### src/rtl/seg7_capture_fifo_pkg.sv
// Shared 7-segment definitions: bus widths and the gfedcba pattern for each hex digit.
// Imported by the capture FIFO and its decoder.
package seg7_capture_fifo_pkg;
  localparam int SEG_W   = 7;
  localparam int DIGIT_W = 4;

  localparam logic [SEG_W-1:0] SEG_BLANK = 7'b0000000;
  localparam logic [SEG_W-1:0] SEG_0 = 7'b0111111;
  localparam logic [SEG_W-1:0] SEG_1 = 7'b0000110;
  localparam logic [SEG_W-1:0] SEG_2 = 7'b1011011;
  localparam logic [SEG_W-1:0] SEG_3 = 7'b1001111;
  localparam logic [SEG_W-1:0] SEG_4 = 7'b1100110;
  localparam logic [SEG_W-1:0] SEG_5 = 7'b1101101;
  localparam logic [SEG_W-1:0] SEG_6 = 7'b1111101;
  localparam logic [SEG_W-1:0] SEG_7 = 7'b0000111;
  localparam logic [SEG_W-1:0] SEG_8 = 7'b1111111;
  localparam logic [SEG_W-1:0] SEG_9 = 7'b1101111;
  localparam logic [SEG_W-1:0] SEG_A = 7'b1110111;
  localparam logic [SEG_W-1:0] SEG_B = 7'b1111100;
  localparam logic [SEG_W-1:0] SEG_C = 7'b0111001;
  localparam logic [SEG_W-1:0] SEG_D = 7'b1011110;
  localparam logic [SEG_W-1:0] SEG_E = 7'b1111001;
  localparam logic [SEG_W-1:0] SEG_F = 7'b1110001;
endpackage

### src/rtl/seg7_capture_fifo_decode.sv
// Combinational 7-segment to hex decoder; hit is low for blank and any non-digit pattern.
module seg7_decode
  import seg7_capture_fifo_pkg::*;
(
  input  logic [SEG_W-1:0]   pattern,
  output logic               hit,
  output logic [DIGIT_W-1:0] digit
);
  always_comb begin
    hit   = 1'b1;
    digit = 4'h0;
    case (pattern)
      SEG_0:   digit = 4'h0;
      SEG_1:   digit = 4'h1;
      SEG_2:   digit = 4'h2;
      SEG_3:   digit = 4'h3;
      SEG_4:   digit = 4'h4;
      SEG_5:   digit = 4'h5;
      SEG_6:   digit = 4'h6;
      SEG_7:   digit = 4'h7;
      SEG_8:   digit = 4'h8;
      SEG_9:   digit = 4'h9;
      SEG_A:   digit = 4'hA;
      SEG_B:   digit = 4'hB;
      SEG_C:   digit = 4'hC;
      SEG_D:   digit = 4'hD;
      SEG_E:   digit = 4'hE;
      SEG_F:   digit = 4'hF;
      default: hit = 1'b0;
    endcase
  end
endmodule

### src/rtl/seg7_capture_fifo.sv
// Samples a 7-segment bus, captures patterns that hold steady, decodes them and queues digits
// in a FWFT FIFO. Define SEG7_ERR_EN to add err_pulse/err_cnt reporting of invalid patterns.
module seg7_capture_fifo
  import seg7_capture_fifo_pkg::*;
#(
  parameter int STABLE_CYCLES = 4,
  parameter int DEPTH         = 8,
  localparam int CNT_W        = $clog2(DEPTH) + 1
) (
  input  logic               clk,
  input  logic               reset,
  input  logic [SEG_W-1:0]   segments,
  input  logic               out_ready,
  output logic               out_valid,
  output logic [DIGIT_W-1:0] out_digit,
  output logic [CNT_W-1:0]   level,
  output logic               full,
`ifdef SEG7_ERR_EN
  output logic               err_pulse,
  output logic [7:0]         err_cnt,
`endif
  output logic               overflow
);
  localparam int PTR_W = $clog2(DEPTH);
  localparam int STB_W = $clog2(STABLE_CYCLES + 1);

  logic [SEG_W-1:0]   s1_q, s2_q, last_q;
  logic [STB_W-1:0]   stb_q, stb_d;
  logic [PTR_W-1:0]   wr_ptr_q, rd_ptr_q;
  logic [CNT_W-1:0]   level_q, level_d;
  logic               overflow_q;
  logic [DIGIT_W-1:0] mem_q [DEPTH];

  logic               hit, capture, push_req, push_ok, pop, empty;
  logic [DIGIT_W-1:0] dec_digit;

  seg7_decode u_decode (
    .pattern (s2_q),
    .hit     (hit),
    .digit   (dec_digit)
  );

  // s1 != s2 means s2 changes at the coming edge, so the count restarts in step with it
  always_comb begin
    stb_d = stb_q;
    if (s1_q != s2_q)
      stb_d = '0;
    else if (stb_q != STB_W'(STABLE_CYCLES))
      stb_d = stb_q + 1'b1;
  end

  assign capture  = (stb_q == STB_W'(STABLE_CYCLES)) && (s2_q != last_q);
  assign push_req = capture && hit;
  assign empty    = (level_q == '0);
  assign full     = (level_q == CNT_W'(DEPTH));
  assign pop      = !empty && out_ready;
  // When full, a same-cycle pop frees the slot the push lands in
  assign push_ok  = push_req && (!full || pop);

  always_comb begin
    level_d = level_q;
    if (push_ok && !pop)
      level_d = level_q + 1'b1;
    else if (!push_ok && pop)
      level_d = level_q - 1'b1;
  end

  always_ff @(posedge clk or negedge reset) begin
    if (!reset) begin
      s1_q       <= SEG_BLANK;
      s2_q       <= SEG_BLANK;
      last_q     <= SEG_BLANK;
      stb_q      <= '0;
      wr_ptr_q   <= '0;
      rd_ptr_q   <= '0;
      level_q    <= '0;
      overflow_q <= 1'b0;
    end else begin
      s1_q    <= segments;
      s2_q    <= s1_q;
      stb_q   <= stb_d;
      level_q <= level_d;
      if (capture)
        last_q <= s2_q;
      if (push_ok)
        wr_ptr_q <= wr_ptr_q + 1'b1;
      if (pop)
        rd_ptr_q <= rd_ptr_q + 1'b1;
      if (push_req && !push_ok)
        overflow_q <= 1'b1;
    end
  end

  always_ff @(posedge clk) begin
    if (push_ok)
      mem_q[wr_ptr_q] <= dec_digit;
  end

  assign out_valid = !empty;
  assign out_digit = empty ? '0 : mem_q[rd_ptr_q];
  assign level     = level_q;
  assign overflow  = overflow_q;

`ifdef SEG7_ERR_EN
  logic [7:0] err_cnt_q;

  assign err_pulse = capture && !hit && (s2_q != SEG_BLANK);

  always_ff @(posedge clk or negedge reset) begin
    if (!reset)
      err_cnt_q <= '0;
    else if (err_pulse && (err_cnt_q != 8'hFF))
      err_cnt_q <= err_cnt_q + 1'b1;
  end

  assign err_cnt = err_cnt_q;
`endif
endmodule

### config.mk
export PLATFORM = asap7
export DESIGN_NAME = seg7_capture_fifo
export DESIGN_NICKNAME = d
export VERILOG_FILES = /design/src/rtl/seg7_capture_fifo_pkg.sv /design/src/rtl/seg7_capture_fifo_decode.sv /design/src/rtl/seg7_capture_fifo.sv
export SDC_FILE = /design/constraint.sdc
export NUM_CORES = 1
export LEC_CHECK = 0
export BUFFER_PORTS_ARGS = -buffer_cell BUFx2_ASAP7_75t_R
export CORE_MARGIN = 2.5
export CORE_UTILIZATION = 55
export CORNER = BC
export DETAILED_ROUTE_END_ITERATION = 16
export PLACE_DENSITY = 0.78
export SETUP_SLACK_MARGIN = 5.0
export SYNTH_ARGS = -nofsm -noshare
export SYNTH_HDL_FRONTEND = slang
export SYNTH_SLANG_ARGS = --single-unit
### constraint.sdc
# times in ps, capacitances in fF
create_clock -name clk -period 245 [get_ports clk]
set_input_delay 36.75 -clock clk [delete_from_list [all_inputs] [get_ports clk]]
set_output_delay 36.75 -clock clk [all_outputs]
set_load 10 [all_outputs]
; After elaboration in Yosys (flattened, before gate mapping)
; Memory sizes are Yosys's and may differ from the RTL's.
; Index checks and enable logic that the tools add are counted.
[totals]
out_inout_bits = 11
n_memories = 1
elab_cells = 60
ramBits = 32
reg_bits = 35
in_bits = 10
[op_classes]
mux = 9
n_addsub = 5
eq_ne = 21
reduce_logical = 16
[memory_table]
columns = name, depth, width, read_ports, rd_clocked_by_memory_dff, write_ports, line
row1 = mem_q, 8, 4, 1, 0, 1, seg7_capture_fifo.sv:32  ; logic [DIGIT_W-1:0] mem_q [DEPTH];
[op_table]
columns = op, count
row1 = $eq A7 B7 Y1 const B, 12
row2 = $pmux W4 S15, 1
row3 = $reduce_or A16 Y1, 1
row4 = $eq A7 B3 Y1 const B, 2
row5 = $eq A7 B6 Y1 const B, 2
row6 = $ne A7 B7 Y1, 2
row7 = $mux W4, 3
row8 = $add A3 B1 Y3 const B, 3
row9 = $logic_and A1 B1 Y1, 7
row10 = $mux W3, 2
row11 = $add A4 B1 Y4 const B, 1
row12 = $eq A4 B4 Y1 const B, 1
row13 = $logic_not A1 Y1, 4
row14 = $logic_not A4 Y1, 1
row15 = $reduce_bool A2 Y1, 2
row16 = $sub A4 B1 Y4 const B, 1
row17 = $eq A3 B3 Y1 const B, 1
row18 = $mux W1, 3
row19 = $ne A3 B3 Y1 const B, 1
row20 = $logic_or A1 B1 Y1, 1

; Depth between registers and ports, before layout
; Gate-level depths: netlist of run 1.
[logic_depth]
depth_word = 9
ltp_mapped = 12
ltp_nobuf = 10

; Cells and area by module
; Synthesis of run 1 repeated with hierarchy kept, for this count alone.
[unflattened]
cells_unflattened = 405
hier_area_um2 = 54.165
[modules_own_cells]
columns = mod, seq_area_each_um2, cells_each, area_per_inst_um2, n_inst
row1 = seg7_capture_fifo, 22.599, 352, 48.756, 1
row2 = seg7_decode, 0.000, 53, 5.409, 1

; Worst setup path before layout of run 1
; No wires, ideal clock.
[synth_timing]
path_kind = register to register
start = register s2_q[2]
end = register level_q[2], in the netlist level[2]
setup_slack_ps = -26.2
setup_ps = 15.4
path_stages_with_launch = 12
path_buffers = 1
t_arrival_ps = 255.8
path_cell_list = DFFASRHQNx1 > BUFx6f > INVx1 > AND2x2 > OA211x2 > OR5x2 > OA211x2 > INVx1 > FAx1 > AND3x1 > AO22x2 > XNOR2x1
[synth_via]
elab_chain_len = 8
elab_cells_between_ends = 27
[synth_rtl]
columns = element, line
row1 = from (decl), seg7_capture_fifo.sv:27  ; logic [SEG_W-1:0] s1_q, s2_q, last_q;
row2 = from (signal assigned), seg7_capture_fifo.sv:80  ; s2_q <= s1_q;
row3 = "$eq A7 B6 Y1, or another cell as far along", seg7_capture_fifo_decode.sv:12  ; case (pattern)
row4 = $reduce_or A16 Y1 (no source line), --
row5 = $mux W1, seg7_capture_fifo_decode.sv:12
row6 = $logic_and A1 B1 Y1 (*), seg7_capture_fifo.sv:53  ; assign push_req = capture && hit;
row7 = $logic_and A1 B1 Y1 (*), seg7_capture_fifo.sv:58  ; assign push_ok = push_req && (!full || pop);
row8 = $logic_not A1 Y1, seg7_capture_fifo.sv:64  ; else if (!push_ok && pop)
row9 = $logic_and A1 B1 Y1, seg7_capture_fifo.sv:64
row10 = $reduce_bool A2 Y1 (no source line), --
row11 = to (signal assigned), seg7_capture_fifo.sv:82  ; level_q <= level_d;
row12 = to (decl), seg7_capture_fifo.sv:30  ; logic [CNT_W-1:0] level_q, level_d;
; Every way passes the cells marked *; elsewhere a longest branch is shown, timed or not.
; A chain may end at the register's enable or synchronous reset.

; Worst setup path in the final report of run 1
[layout_timing]
start = register s2_q[4]
end = register level_q[2], in the netlist level[2]
; Same word-level chain as after synthesis.

==> flow_results.xml, run 1 <==
<?xml version="1.0" encoding="UTF-8"?>
<metrics>
  <group name="route">
    <metric name="first_pass_iters" unit="">3</metric>
    <metric name="drt-initial-drc-count" unit="">81</metric>
    <metric name="drt-vias-per-instance" unit="">6.61</metric>
    <metric name="vias" unit="">3820</metric>
    <metric name="route.m4.wl" unit="µm">96</metric>
    <metric name="post_drt_wl_per_cell" unit="µm">1.74</metric>
    <metric name="route.layer.m2.wl" unit="µm">398</metric>
    <metric name="drcViolationCount" unit="">0</metric>
    <metric name="dr_wl_m3" unit="µm">500</metric>
    <metric name="antenna_violating_nets_post_route" unit="">0</metric>
    <metric name="drt_wl_total" unit="µm">1010</metric>
  </group>
  <group name="critical_path">
    <metric name="crit_path_max_fanout" unit="">5</metric>
    <metric name="critPathArrivalTime" unit="ps">300</metric>
    <metric name="worst_ep_required_time" unit="ps">277</metric>
    <metric name="timing.critical_path.from" unit="">s2_q[4]$_DFF_PN0_</metric>
    <metric name="cp-end-kind" unit="">flip-flop</metric>
    <metric name="timing.setup.critical_path_class" unit="">reg2reg</metric>
    <metric name="start_kind" unit="">flip-flop</metric>
    <metric name="worstReg2RegStart" unit="">s2_q[4]$_DFF_PN0_</metric>
  </group>
  <group name="clock_tree">
    <metric name="clock_buffer_depth" unit="">2</metric>
    <metric name="tritoncts_clock_tree" unit="">built</metric>
    <metric name="clock_h_tree_levels" unit="">3</metric>
    <metric name="numCtsBuffers" unit="">9</metric>
    <metric name="path_clk_slew" unit="ps">29</metric>
    <metric name="clock-sinks" unit="">67</metric>
    <metric name="ctsRootBufferMaster" unit="">BUFx2</metric>
    <metric name="insertion_delay" unit="ps">47</metric>
  </group>
  <group name="sta">
    <metric name="clock.fmax" unit="MHz">3740</metric>
    <metric name="setup_slack" unit="ps">-22.4</metric>
    <metric name="final-max-slew-violation-count" unit="">0</metric>
    <metric name="timing_worst_slew_pin_value" unit="ps">111</metric>
    <metric name="finalClockSkew" unit="ps">4.75</metric>
    <metric name="finalHoldViolCount" unit="">0</metric>
    <metric name="timing.hold.ws" unit="ps">5.40</metric>
    <metric name="finalSetupViolCount" unit="">41</metric>
    <metric name="worst_slew_margin_relative_to_its_limit" unit="%">65.2</metric>
    <metric name="finalCritPeriodShare" unit="%">109</metric>
    <metric name="finalWorstPathRequiredPeriod" unit="ps">267</metric>
    <metric name="grt_setup_unrepaired" unit="">yes</metric>
  </group>
  <group name="outcome">
    <metric name="violations" unit="">setup timing</metric>
    <metric name="run_status" unit="">complete, but fails checks</metric>
  </group>
  <group name="logic_synthesis">
    <metric name="netlist_instances" unit="">385</metric>
    <metric name="avgSynthCellArea" unit="µm²">0.138</metric>
    <metric name="ys_seq_area_share" unit="%">42.4</metric>
    <metric name="synthesis.area" unit="µm²">53.3</metric>
    <metric name="yosysWarningCount" unit="">1</metric>
    <metric name="postSynthRegisterBits" unit="">67</metric>
    <metric name="netlist-cell-type-count" unit="">40</metric>
    <metric name="ys.flop_type" unit="">DFFASRHQNx1</metric>
    <metric name="ys_async_sr_fraction" unit="%">52.2</metric>
  </group>
  <group name="final_layout">
    <metric name="most_frequent_standard_cell_in_the_layout_excluding_fill_and_tap_cells" unit="">INVx1</metric>
    <metric name="layout.cells.most_common_list" unit="">INVx1, OA21x2, BUFx3, BUFx2</metric>
    <metric name="post-route-util" unit="%">72.1</metric>
    <metric name="layout-drive-gt1-share" unit="%">44.9</metric>
    <metric name="fin_nets" unit="">514</metric>
    <metric name="post-route-cell-area" unit="µm²">66.6</metric>
    <metric name="area.growth.synth_to_final" unit="%">25.0</metric>
    <metric name="antenna-diode-count" unit="">0</metric>
  </group>
  <group name="placed_design">
    <metric name="pre_cts_slack" unit="ps">-20.0</metric>
    <metric name="postPlaceCellArea" unit="µm²">60.0</metric>
    <metric name="gp_congestion" unit="">0.544</metric>
    <metric name="place.port_buffers" unit="">20</metric>
    <metric name="post-dp-hpwl" unit="µm">703</metric>
  </group>
  <group name="pwr">
    <metric name="p_int" unit="mW">0.905</metric>
    <metric name="p_per_area" unit="nW/µm²">21600</metric>
    <metric name="switching_share" unit="%">37.1</metric>
    <metric name="power.leakage" unit="nW">45.6</metric>
    <metric name="power_frac_seq" unit="%">29.0</metric>
    <metric name="vdd_drop_max" unit="µV">13900</metric>
    <metric name="p_switching" unit="mW">0.533</metric>
    <metric name="power.share.clock" unit="%">25.1</metric>
    <metric name="combinationalPowerShare" unit="%">46.0</metric>
  </group>
  <group name="global_route">
    <metric name="grt_overflow_total" unit="">0</metric>
    <metric name="vias_in_the_first_global_route" unit="">3576</metric>
    <metric name="track_usage" unit="%">5.49</metric>
    <metric name="grt_pass1_wl" unit="µm">1650</metric>
    <metric name="grt_max_degree" unit="">36</metric>
  </group>
  <group name="floorplanning">
    <metric name="ioPinCount" unit="">21</metric>
    <metric name="die_height" unit="µm">14.8</metric>
    <metric name="core_area" unit="µm²">92.4</metric>
    <metric name="initial_core_util" unit="%">57.7</metric>
    <metric name="core.rowCount" unit="">35</metric>
    <metric name="die-width" unit="µm">14.8</metric>
    <metric name="fp.dieArea" unit="µm²">220</metric>
  </group>
  <group name="worst_hold_path">
    <metric name="timing.hold.worst.class" unit="">in2async</metric>
  </group>
  <group name="run">
    <metric name="maxCapViolations" unit="">0</metric>
  </group>
</metrics>
## Yosys cell counts, types with 2 or more instances
master | count | area share (%)
BUFx2 | 9 | 1.2
XNOR2x2 | 11 | 3.3
OR3x1 | 22 | 3.6
XOR2x2 | 8 | 2.4
BUFx4f | 3 | 0.66
INVx2 | 2 | 0.22
OR4x1 | 3 | 0.57
INVx1 | 48 | 3.9
AND5x1 | 2 | 0.44
OA21x2 | 42 | 8.0
AND4x1 | 5 | 0.96
DFFHQNx1 | 32 | 18
AND3x1 | 19 | 3.1
OA211x2 | 22 | 4.8
NOR2x1 | 6 | 0.98
AO32x1 | 2 | 0.44
NAND2x1 | 27 | 4.4
DFFASRHQNx1 | 35 | 25
OR2x2 | 2 | 0.33
OAI21x1 | 21 | 4.6
NOR2x2 | 3 | 0.82
AND2x4 | 2 | 0.55
NAND2x2 | 2 | 0.55
BUFx6f | 10 | 2.7
AND2x2 | 11 | 1.8
AO21x1 | 22 | 3.6
## timing repair
| item | 4_1_cts | 5_1_grt |
|---|---|---|
| pin swaps | 24 | 22 |
| resized for setup | 49 | 3 |
| endpoints found under the setup margin | 43 | 43 |
| endpoints found under the hold margin | 7 | 0 |
| hold buffers | 14 | 0 |
| setup buffers | 12 | 4 |
| cloned | 5 | 0 |
## path summary, 6_finish.rpt
path	end	cells after the start	slack (ps)
max	level[2]$_DFFE_PN0P_	12	-22
min	overflow$_DFFE_PN0P_	1	5
max reg2reg	level[2]$_DFFE_PN0P_	12	-22
min reg2reg	s2_q[2]$_DFF_PN0_	1	34
max in group asynchronous	s2_q[0]$_DFF_PN0_	1	214
min in group clk	s1_q[4]$_DFF_PN0_	3	9
## layer usage
layer / vias to the layer above / global-route usage [%] / part of all wire (%)
M7: - / 0 / 0
M6: 0 / 0 / 0
M5: 0 / 1.12 / 1.1
M4: 12 / 1.56 / 9.5
M3: 218 / 11.0 / 50
M2: 2091 / 12.8 / 40
M1: 1499 / - / -
## through the flow
step                cells  TNS, ps  total power, mW
floorplan             419    -30.2            0.870
global placement      530     -254            0.967
detailed placement    530     -297            0.972
CTS                   576     -419             1.43
global route          578     -535             1.48
finish                578     -274             1.44
## worst max-delay path, cell delays in order, from the launching register on
cell         delay [ps]
DFFASRHQNx1          51
BUFx6f               19
INVx3                 7
BUFx3                13
AND3x1               18
AND4x1               23
OR4x2                16
OA211x2              22
INVx2                 6
FAx1                 20
AND3x1               23
AO22x2               17
XNOR2x1              15
## sequential cells by signal, summed over array words and instances, names as in the netlist
name and count:
rd_ptr_q 3, last_q 7, wr_ptr_q 3, s2_q 7, overflow 1, s1_q 7, mem_q 32, stb_q 3
level 4
## cells by family (layout without fill, tap and decap cells)
family | count (synthesis) | after routing | synth area share [%]
fa+ha+maj | 1 | 1 | 0.383
compound gates | 114 | 114 | 22.9
other cells | 1 | 35 | 0.0821
xor+xnor | 20 | 20 | 6.05
buf+inv | 73 | 162 | 8.95
flops | 67 | 67 | 42.4
simple gates | 109 | 109 | 19.3
## cell type report
type,instances,area [µm²]
Multi-Input combinational cell,244,26.3
Fill cell,482,25.7
Sequential cell,67,22.6
Timing Repair Buffer,96,9.77
Inverter,50,2.26
Tap cell,70,2.04
Clock buffer,12,1.76
Tie cell,35,1.53
Clock inverter,4,0.321
## power groups by stage
stage	sequential, mW	combinational, mW	clock [mW]
final	0.416	0.661	0.361
after detailed placement	0.432	0.540	0
after global placement	0.431	0.536	0
after global routing	0.418	0.683	0.375
after CTS	0.417	0.652	0.362
after floorplan	0.429	0.441	0
Power figures use the tool's default switching activity.
==> inputs of run 2 (changes only) <==
- CORE_MARGIN: 2.5 -> 1.5
==> run 2 against run 1 <==
Against the previous run: the run still ends with setup timing unresolved; first-iteration DRC count up 33%; critical endpoint unchanged; die area down 25%; largest power group unchanged; non-clock buffer count down 5; routed wire length down 4.6%; clock power down 37%; worst setup slack better by 1.1 ps; sequential share of layout area up 1.2 points; global-route usage up 1.8 points; highest routed layer unchanged; worst hold slack better by 0.21 ps; maximum frequency up 0.41%.
==> flow_results.xml, run 2 (synthesized netlist as in run 1, its figures left out) <==
<?xml version="1.0" encoding="UTF-8"?>
<metrics>
  <group name="sta">
    <metric name="finalHoldViolCount" unit="">0</metric>
    <metric name="finalClockSkew" unit="ps">5.65</metric>
    <metric name="worst_slew_margin_relative_to_its_limit" unit="%">64.0</metric>
    <metric name="finalWorstPathRequiredPeriod" unit="ps">266</metric>
    <metric name="finalSetupViolCount" unit="">42</metric>
    <metric name="timing.hold.ws" unit="ps">5.61</metric>
    <metric name="timing_worst_slew_pin_value" unit="ps">115</metric>
    <metric name="setup_slack" unit="ps">-21.3</metric>
    <metric name="finalCritPeriodShare" unit="%">109</metric>
    <metric name="totalNegativeSetupSlack" unit="ps">-321</metric>
    <metric name="clock.fmax" unit="MHz">3760</metric>
    <metric name="final-max-slew-violation-count" unit="">0</metric>
    <metric name="grt_setup_unrepaired" unit="">yes</metric>
  </group>
  <group name="final_layout">
    <metric name="most_frequent_standard_cell_in_the_layout_excluding_fill_and_tap_cells" unit="">INVx1</metric>
    <metric name="finalNonFillerCells" unit="">575</metric>
    <metric name="layout-drive-gt1-share" unit="%">44.3</metric>
    <metric name="fin_nets" unit="">509</metric>
    <metric name="largest_register_ff_count" unit="">32</metric>
    <metric name="layout.cells.most_common_list" unit="">INVx1, BUFx3, OA21x2, BUFx2</metric>
    <metric name="max_flop_register" unit="">mem_q</metric>
    <metric name="final.fill_count" unit="">478</metric>
    <metric name="antenna-diode-count" unit="">0</metric>
    <metric name="area.growth.synth_to_final" unit="%">20.7</metric>
  </group>
  <group name="clock_tree">
    <metric name="path_clk_slew" unit="ps">28</metric>
    <metric name="insertion_delay" unit="ps">47</metric>
    <metric name="clock_h_tree_levels" unit="">3</metric>
    <metric name="numCtsBuffers" unit="">9</metric>
    <metric name="ctsRootBufferMaster" unit="">BUFx2</metric>
    <metric name="tritoncts_clock_tree" unit="">built</metric>
    <metric name="clock_buffer_depth" unit="">2</metric>
    <metric name="clock-sinks" unit="">67</metric>
  </group>
  <group name="floorplanning">
    <metric name="core.rowCount" unit="">36</metric>
    <metric name="die_height" unit="µm">12.8</metric>
    <metric name="fp.dieArea" unit="µm²">165</metric>
    <metric name="die-width" unit="µm">12.8</metric>
    <metric name="core_area" unit="µm²">95.5</metric>
    <metric name="ioPinCount" unit="">21</metric>
    <metric name="initial_core_util" unit="%">55.8</metric>
  </group>
  <group name="critical_path">
    <metric name="timing.critical_path.cells" unit="">BUFx3, NOR2x2, BUFx3, OA211x2, OR5x2, OA211x2, INVx2, FAx1, AND3x1, AO22x2, XNOR2x1</metric>
    <metric name="critPathArrivalTime" unit="ps">297</metric>
    <metric name="start_kind" unit="">flip-flop</metric>
    <metric name="cp_num_buf_inv" unit="">3</metric>
    <metric name="critical_path.top_delay_family" unit="">compound AO/OA/AOI/OAI gates</metric>
    <metric name="critical_path.slowest_cell" unit="">DFFASRHQNx1</metric>
    <metric name="critical_register_to_register_path_endpoint" unit="">level[2]$_DFFE_PN0P_</metric>
    <metric name="r2r_cells" unit="">11</metric>
    <metric name="worst_ep_required_time" unit="ps">276</metric>
    <metric name="timing.critical_path.from" unit="">s2_q[5]$_DFF_PN0_</metric>
    <metric name="register_to_register_setup_slack" unit="ps">-21</metric>
    <metric name="worstReg2RegStart" unit="">s2_q[5]$_DFF_PN0_</metric>
    <metric name="timing.setup.critical_path_class" unit="">reg2reg</metric>
    <metric name="crit_path_max_fanout" unit="">3</metric>
    <metric name="cp-end-kind" unit="">flip-flop</metric>
    <metric name="cp_slowest_stage_delay" unit="ps">47</metric>
  </group>
  <group name="global_route">
    <metric name="grt_overflow_total" unit="">0</metric>
    <metric name="grt_max_degree" unit="">36</metric>
    <metric name="track_usage" unit="%">7.25</metric>
    <metric name="vias_in_the_first_global_route" unit="">3582</metric>
    <metric name="grt_pass1_wl" unit="µm">1590</metric>
  </group>
  <group name="outcome">
    <metric name="violations" unit="">setup timing</metric>
    <metric name="run_status" unit="">complete, but fails checks</metric>
  </group>
  <group name="route">
    <metric name="first_pass_iters" unit="">4</metric>
    <metric name="drt_wl_total" unit="µm">960</metric>
    <metric name="post_drt_wl_per_cell" unit="µm">1.67</metric>
    <metric name="route.m4.wl" unit="µm">80</metric>
    <metric name="drt-vias-per-instance" unit="">6.55</metric>
    <metric name="vias" unit="">3768</metric>
    <metric name="dr_wl_m3" unit="µm">496</metric>
    <metric name="drcViolationCount" unit="">0</metric>
    <metric name="route.layer.m2.wl" unit="µm">371</metric>
    <metric name="antenna_violating_nets_post_route" unit="">0</metric>
    <metric name="drt-initial-drc-count" unit="">108</metric>
  </group>
  <group name="placed_design">
    <metric name="post-dp-hpwl" unit="µm">687</metric>
    <metric name="gp_congestion" unit="">0.561</metric>
    <metric name="placed_insts" unit="">532</metric>
    <metric name="place.port_buffers" unit="">20</metric>
  </group>
  <group name="pwr">
    <metric name="vdd_drop_max" unit="µV">11400</metric>
    <metric name="power.leakage" unit="nW">43.0</metric>
    <metric name="p_per_area" unit="nW/µm²">19300</metric>
    <metric name="finalPower" unit="mW">1.24</metric>
  </group>
  <group name="worst_hold_path">
    <metric name="timing.hold.worst.class" unit="">in2async</metric>
  </group>
  <group name="run">
    <metric name="maxCapViolations" unit="">0</metric>
  </group>
</metrics>
[run 2: layout make-up]
| type | instances | area (µm²) | area share [%] |
|---|---|---|---|
| Clock buffer | 10 | 0.729 | 1.13 |
| Clock inverter | 6 | 0.481 | 0.748 |
| Inverter | 50 | 2.23 | 3.47 |
| Multi-Input combinational cell | 244 | 26.1 | 40.6 |
| Sequential cell | 67 | 22.6 | 35.1 |
| Tap cell | 72 | 2.10 | 3.26 |
| Tie cell | 35 | 1.53 | 2.38 |
| Timing Repair Buffer | 91 | 8.54 | 13.3 |
[run 2: worst max path at each step]
stage	depth (start not counted)	slack, ps	endpoint
2_1_floorplan	12	-20	level[2]$_DFFE_PN0P_
3_3_place_gp	11	-13	level[2]$_DFFE_PN0P_
3_5_place_dp	11	-15	level[2]$_DFFE_PN0P_
4_1_cts	10	-19	level[2]$_DFFE_PN0P_
5_1_grt	10	-27	level[2]$_DFFE_PN0P_
6_report	11	-21	level[2]$_DFFE_PN0P_
[run 2: where the power goes]
group	internal [mW]	leakage, nW	switching, mW
Clock	0.0691	0.777	0.159
Sequential	0.395	8.63	0.0209
Combinational	0.267	33.6	0.330
[run 2: layer usage]
| layer | part of all wire [%] | vias up | global-route usage [%] |
|---|---|---|---|
| M1 | - | 1489 | - |
| M2 | 39 | 2056 | 16.4 |
| M3 | 52 | 209 | 15.3 |
| M4 | 8.3 | 14 | 1.71 |
| M5 | 1.3 | 0 | 1.78 |
| M6 | 0 | 0 | 0 |
| M7 | 0 | - | 0 |
[run 2: what timing repair did]
action	in CTS	in global routing
hold buffers	14	0
gates resized for setup	19	2
setup buffers	10	1
pin swaps	17	2
setup endpoints to repair	43	44
endpoints found under the hold margin	7	0
gates cloned	2	0
[run 2: stage by stage]
step | setup WS, ps | cell area, µm² | util, %
3_5_place_dp | -15.3 | 60.2 | 63.0
5_1_grt | -26.9 | 64.3 | 67.3
4_1_cts | -19.0 | 64.1 | 67.1
3_3_place_gp | -13.3 | 60.2 | 63.0
6_report | -21.3 | 64.3 | 67.3
2_1_floorplan | -20.0 | 54.8 | -
==> inputs of run 3 (changes only) <==
- CORE_UTILIZATION: 55 -> 43
- PLACE_DENSITY: 0.78 -> default
==> run 3 against run 2 <==
Against the previous run: the run still ends with setup timing unresolved; die area is 21% higher; clock power is 62% higher; critical path type unchanged; critical path depth is 1 lower; via count is 0.37% higher; count of clock-buffer cells in the layout is 4 higher; critical endpoint unchanged; worst hold slack better by 3.9 ps; highest routed layer unchanged.
==> flow_results.xml, run 3 (synthesized netlist as in run 1, its figures left out) <==
<?xml version="1.0" encoding="UTF-8"?>
<metrics>
  <group name="final_layout">
    <metric name="max_flop_register" unit="">mem_q</metric>
    <metric name="layout-drive-gt1-share" unit="%">45.0</metric>
    <metric name="layout.cells.most_common_list" unit="">INVx1, OA21x2, BUFx3, DFFASRHQNx1, TIEHIx1</metric>
    <metric name="antenna-diode-count" unit="">0</metric>
    <metric name="largest_register_ff_count" unit="">32</metric>
    <metric name="most_frequent_standard_cell_in_the_layout_excluding_fill_and_tap_cells" unit="">INVx1</metric>
    <metric name="fin_nets" unit="">517</metric>
    <metric name="finalNonFillerCells" unit="">591</metric>
    <metric name="area.growth.synth_to_final" unit="%">25.7</metric>
  </group>
  <group name="placed_design">
    <metric name="pre_cts_slack" unit="ps">-18.7</metric>
    <metric name="gp_congestion" unit="">0.553</metric>
    <metric name="place.port_buffers" unit="">20</metric>
    <metric name="post-dp-hpwl" unit="µm">709</metric>
    <metric name="placed_insts" unit="">541</metric>
  </group>
  <group name="global_route">
    <metric name="vias_in_the_first_global_route" unit="">3496</metric>
    <metric name="grt_pass1_wl" unit="µm">1610</metric>
    <metric name="grt_max_degree" unit="">36</metric>
    <metric name="track_usage" unit="%">6.19</metric>
    <metric name="grt_overflow_total" unit="">0</metric>
  </group>
  <group name="critical_path">
    <metric name="cp-end-kind" unit="">flip-flop</metric>
    <metric name="timing.critical_path.from" unit="">s2_q[6]$_DFF_PN0_</metric>
    <metric name="critPathArrivalTime" unit="ps">298</metric>
    <metric name="worst_ep_required_time" unit="ps">278</metric>
    <metric name="worstReg2RegStart" unit="">s2_q[6]$_DFF_PN0_</metric>
    <metric name="start_kind" unit="">flip-flop</metric>
    <metric name="crit_path_max_fanout" unit="">5</metric>
    <metric name="timing.setup.critical_path_class" unit="">reg2reg</metric>
  </group>
  <group name="floorplanning">
    <metric name="die_height" unit="µm">14.1</metric>
    <metric name="core.rowCount" unit="">40</metric>
    <metric name="die-width" unit="µm">14.1</metric>
    <metric name="fp.dieArea" unit="µm²">200</metric>
    <metric name="ioPinCount" unit="">21</metric>
    <metric name="core_area" unit="µm²">120</metric>
    <metric name="initial_core_util" unit="%">44.6</metric>
  </group>
  <group name="outcome">
    <metric name="violations" unit="">setup timing</metric>
    <metric name="run_status" unit="">complete, but fails checks</metric>
  </group>
  <group name="sta">
    <metric name="finalClockSkew" unit="ps">3.29</metric>
    <metric name="final-max-slew-violation-count" unit="">0</metric>
    <metric name="finalWorstPathRequiredPeriod" unit="ps">266</metric>
    <metric name="timing.hold.ws" unit="ps">9.48</metric>
    <metric name="clock.fmax" unit="MHz">3760</metric>
    <metric name="timing_worst_slew_pin_value" unit="ps">120</metric>
    <metric name="grt_setup_unrepaired" unit="">yes</metric>
    <metric name="finalHoldViolCount" unit="">0</metric>
    <metric name="setup_slack" unit="ps">-20.8</metric>
    <metric name="finalCritPeriodShare" unit="%">108</metric>
    <metric name="totalNegativeSetupSlack" unit="ps">-279</metric>
    <metric name="worst_slew_margin_relative_to_its_limit" unit="%">62.6</metric>
    <metric name="finalSetupViolCount" unit="">38</metric>
  </group>
  <group name="clock_tree">
    <metric name="ctsRootBufferMaster" unit="">BUFx4</metric>
    <metric name="clock-sinks" unit="">67</metric>
    <metric name="tritoncts_clock_tree" unit="">built</metric>
    <metric name="insertion_delay" unit="ps">47</metric>
    <metric name="clock_h_tree_levels" unit="">3</metric>
    <metric name="numCtsBuffers" unit="">9</metric>
    <metric name="path_clk_slew" unit="ps">18</metric>
    <metric name="clock_buffer_depth" unit="">2</metric>
  </group>
  <group name="route">
    <metric name="drt-vias-per-instance" unit="">6.40</metric>
    <metric name="drcViolationCount" unit="">0</metric>
    <metric name="vias" unit="">3782</metric>
    <metric name="first_pass_iters" unit="">2</metric>
    <metric name="drt_wl_total" unit="µm">1000</metric>
    <metric name="drt-initial-drc-count" unit="">65</metric>
    <metric name="antenna_violating_nets_post_route" unit="">0</metric>
    <metric name="post_drt_wl_per_cell" unit="µm">1.69</metric>
  </group>
  <group name="pwr">
    <metric name="p_per_area" unit="nW/µm²">21500</metric>
    <metric name="vdd_drop_max" unit="µV">20600</metric>
    <metric name="power.leakage" unit="nW">45.9</metric>
  </group>
  <group name="run">
    <metric name="maxCapViolations" unit="">0</metric>
  </group>
  <group name="worst_hold_path">
    <metric name="timing.hold.worst.class" unit="">in2async</metric>
  </group>
</metrics>
==> run 3: where the power goes <==
part,internal (mW),switching (mW)
Sequential,0.397,0.0236
Combinational,0.312,0.337
Clock,0.219,0.153
==> run 3: path summary, 6_finish.rpt <==
check | slack (ps) | depth (start not counted) | end
worst max-delay path | -21 | 10 | level[2]$_DFFE_PN0P_
worst min-delay path | 9 | 1 | level[3]$_DFFE_PN0P_
worst max register to register | -21 | 10 | level[2]$_DFFE_PN0P_
worst min register to register | 34 | 1 | s2_q[6]$_DFF_PN0_
max in group asynchronous | 211 | 1 | s2_q[4]$_DFF_PN0_
min in group clk | 10 | 3 | s1_q[5]$_DFF_PN0_
==> run 3: stage by stage <==
step | utilization, % | power [mW] | instance area, µm²
2_1_floorplan | - | 0.870 | 54.8
3_3_place_gp | 50.7 | 0.974 | 60.6
3_5_place_dp | 50.7 | 0.976 | 60.6
4_1_cts | 55.3 | 1.41 | 66.1
5_1_grt | 56.0 | 1.48 | 67.0
6_report | 56.0 | 1.44 | 67.0
==> run 3: what timing repair did <==
action / in CTS / in global routing
setup endpoints to repair: 43 / 44
resized for setup: 27 / 9
setup buffers: 14 / 3
hold buffers: 14 / 0
pin swaps: 9 / 14
cloned: 0 / 3
endpoints found under the hold margin: 7 / 0
==> run 3: layout make-up <==
cell class | instances | area [µm²]
multi-input combinational | 244 | 26.2
clock buffer | 14 | 2.06
tap | 80 | 2.33
sequential | 67 | 22.6
timing repair buffer | 99 | 9.91
fill | 621 | 52.6
inverter | 50 | 2.23
tie | 35 | 1.53
clock inverter | 2 | 0.146
==> run 3: routing by layer <==
metal / vias to the layer above / wire length, µm / global-route usage, %
M7: - / 0 / 0
M6: 0 / 0 / 0
M5: 0 / 10 / 1.30
M4: 9 / 59 / 2.10
M3: 127 / 487 / 12.0
M2: 2141 / 442 / 14.8
M1: 1505 / - / -
==> run 3: critical path: stages (launching register included) <==
cell and delay, ps:
DFFASRHQNx1 57, NOR2x2 19, AND2x4 20, OA211x2 27, OR4x2 34, OA211x2 26, INVx2 8, FAx1 15
INVx1 9, AO22x2 19, XNOR2x1 15
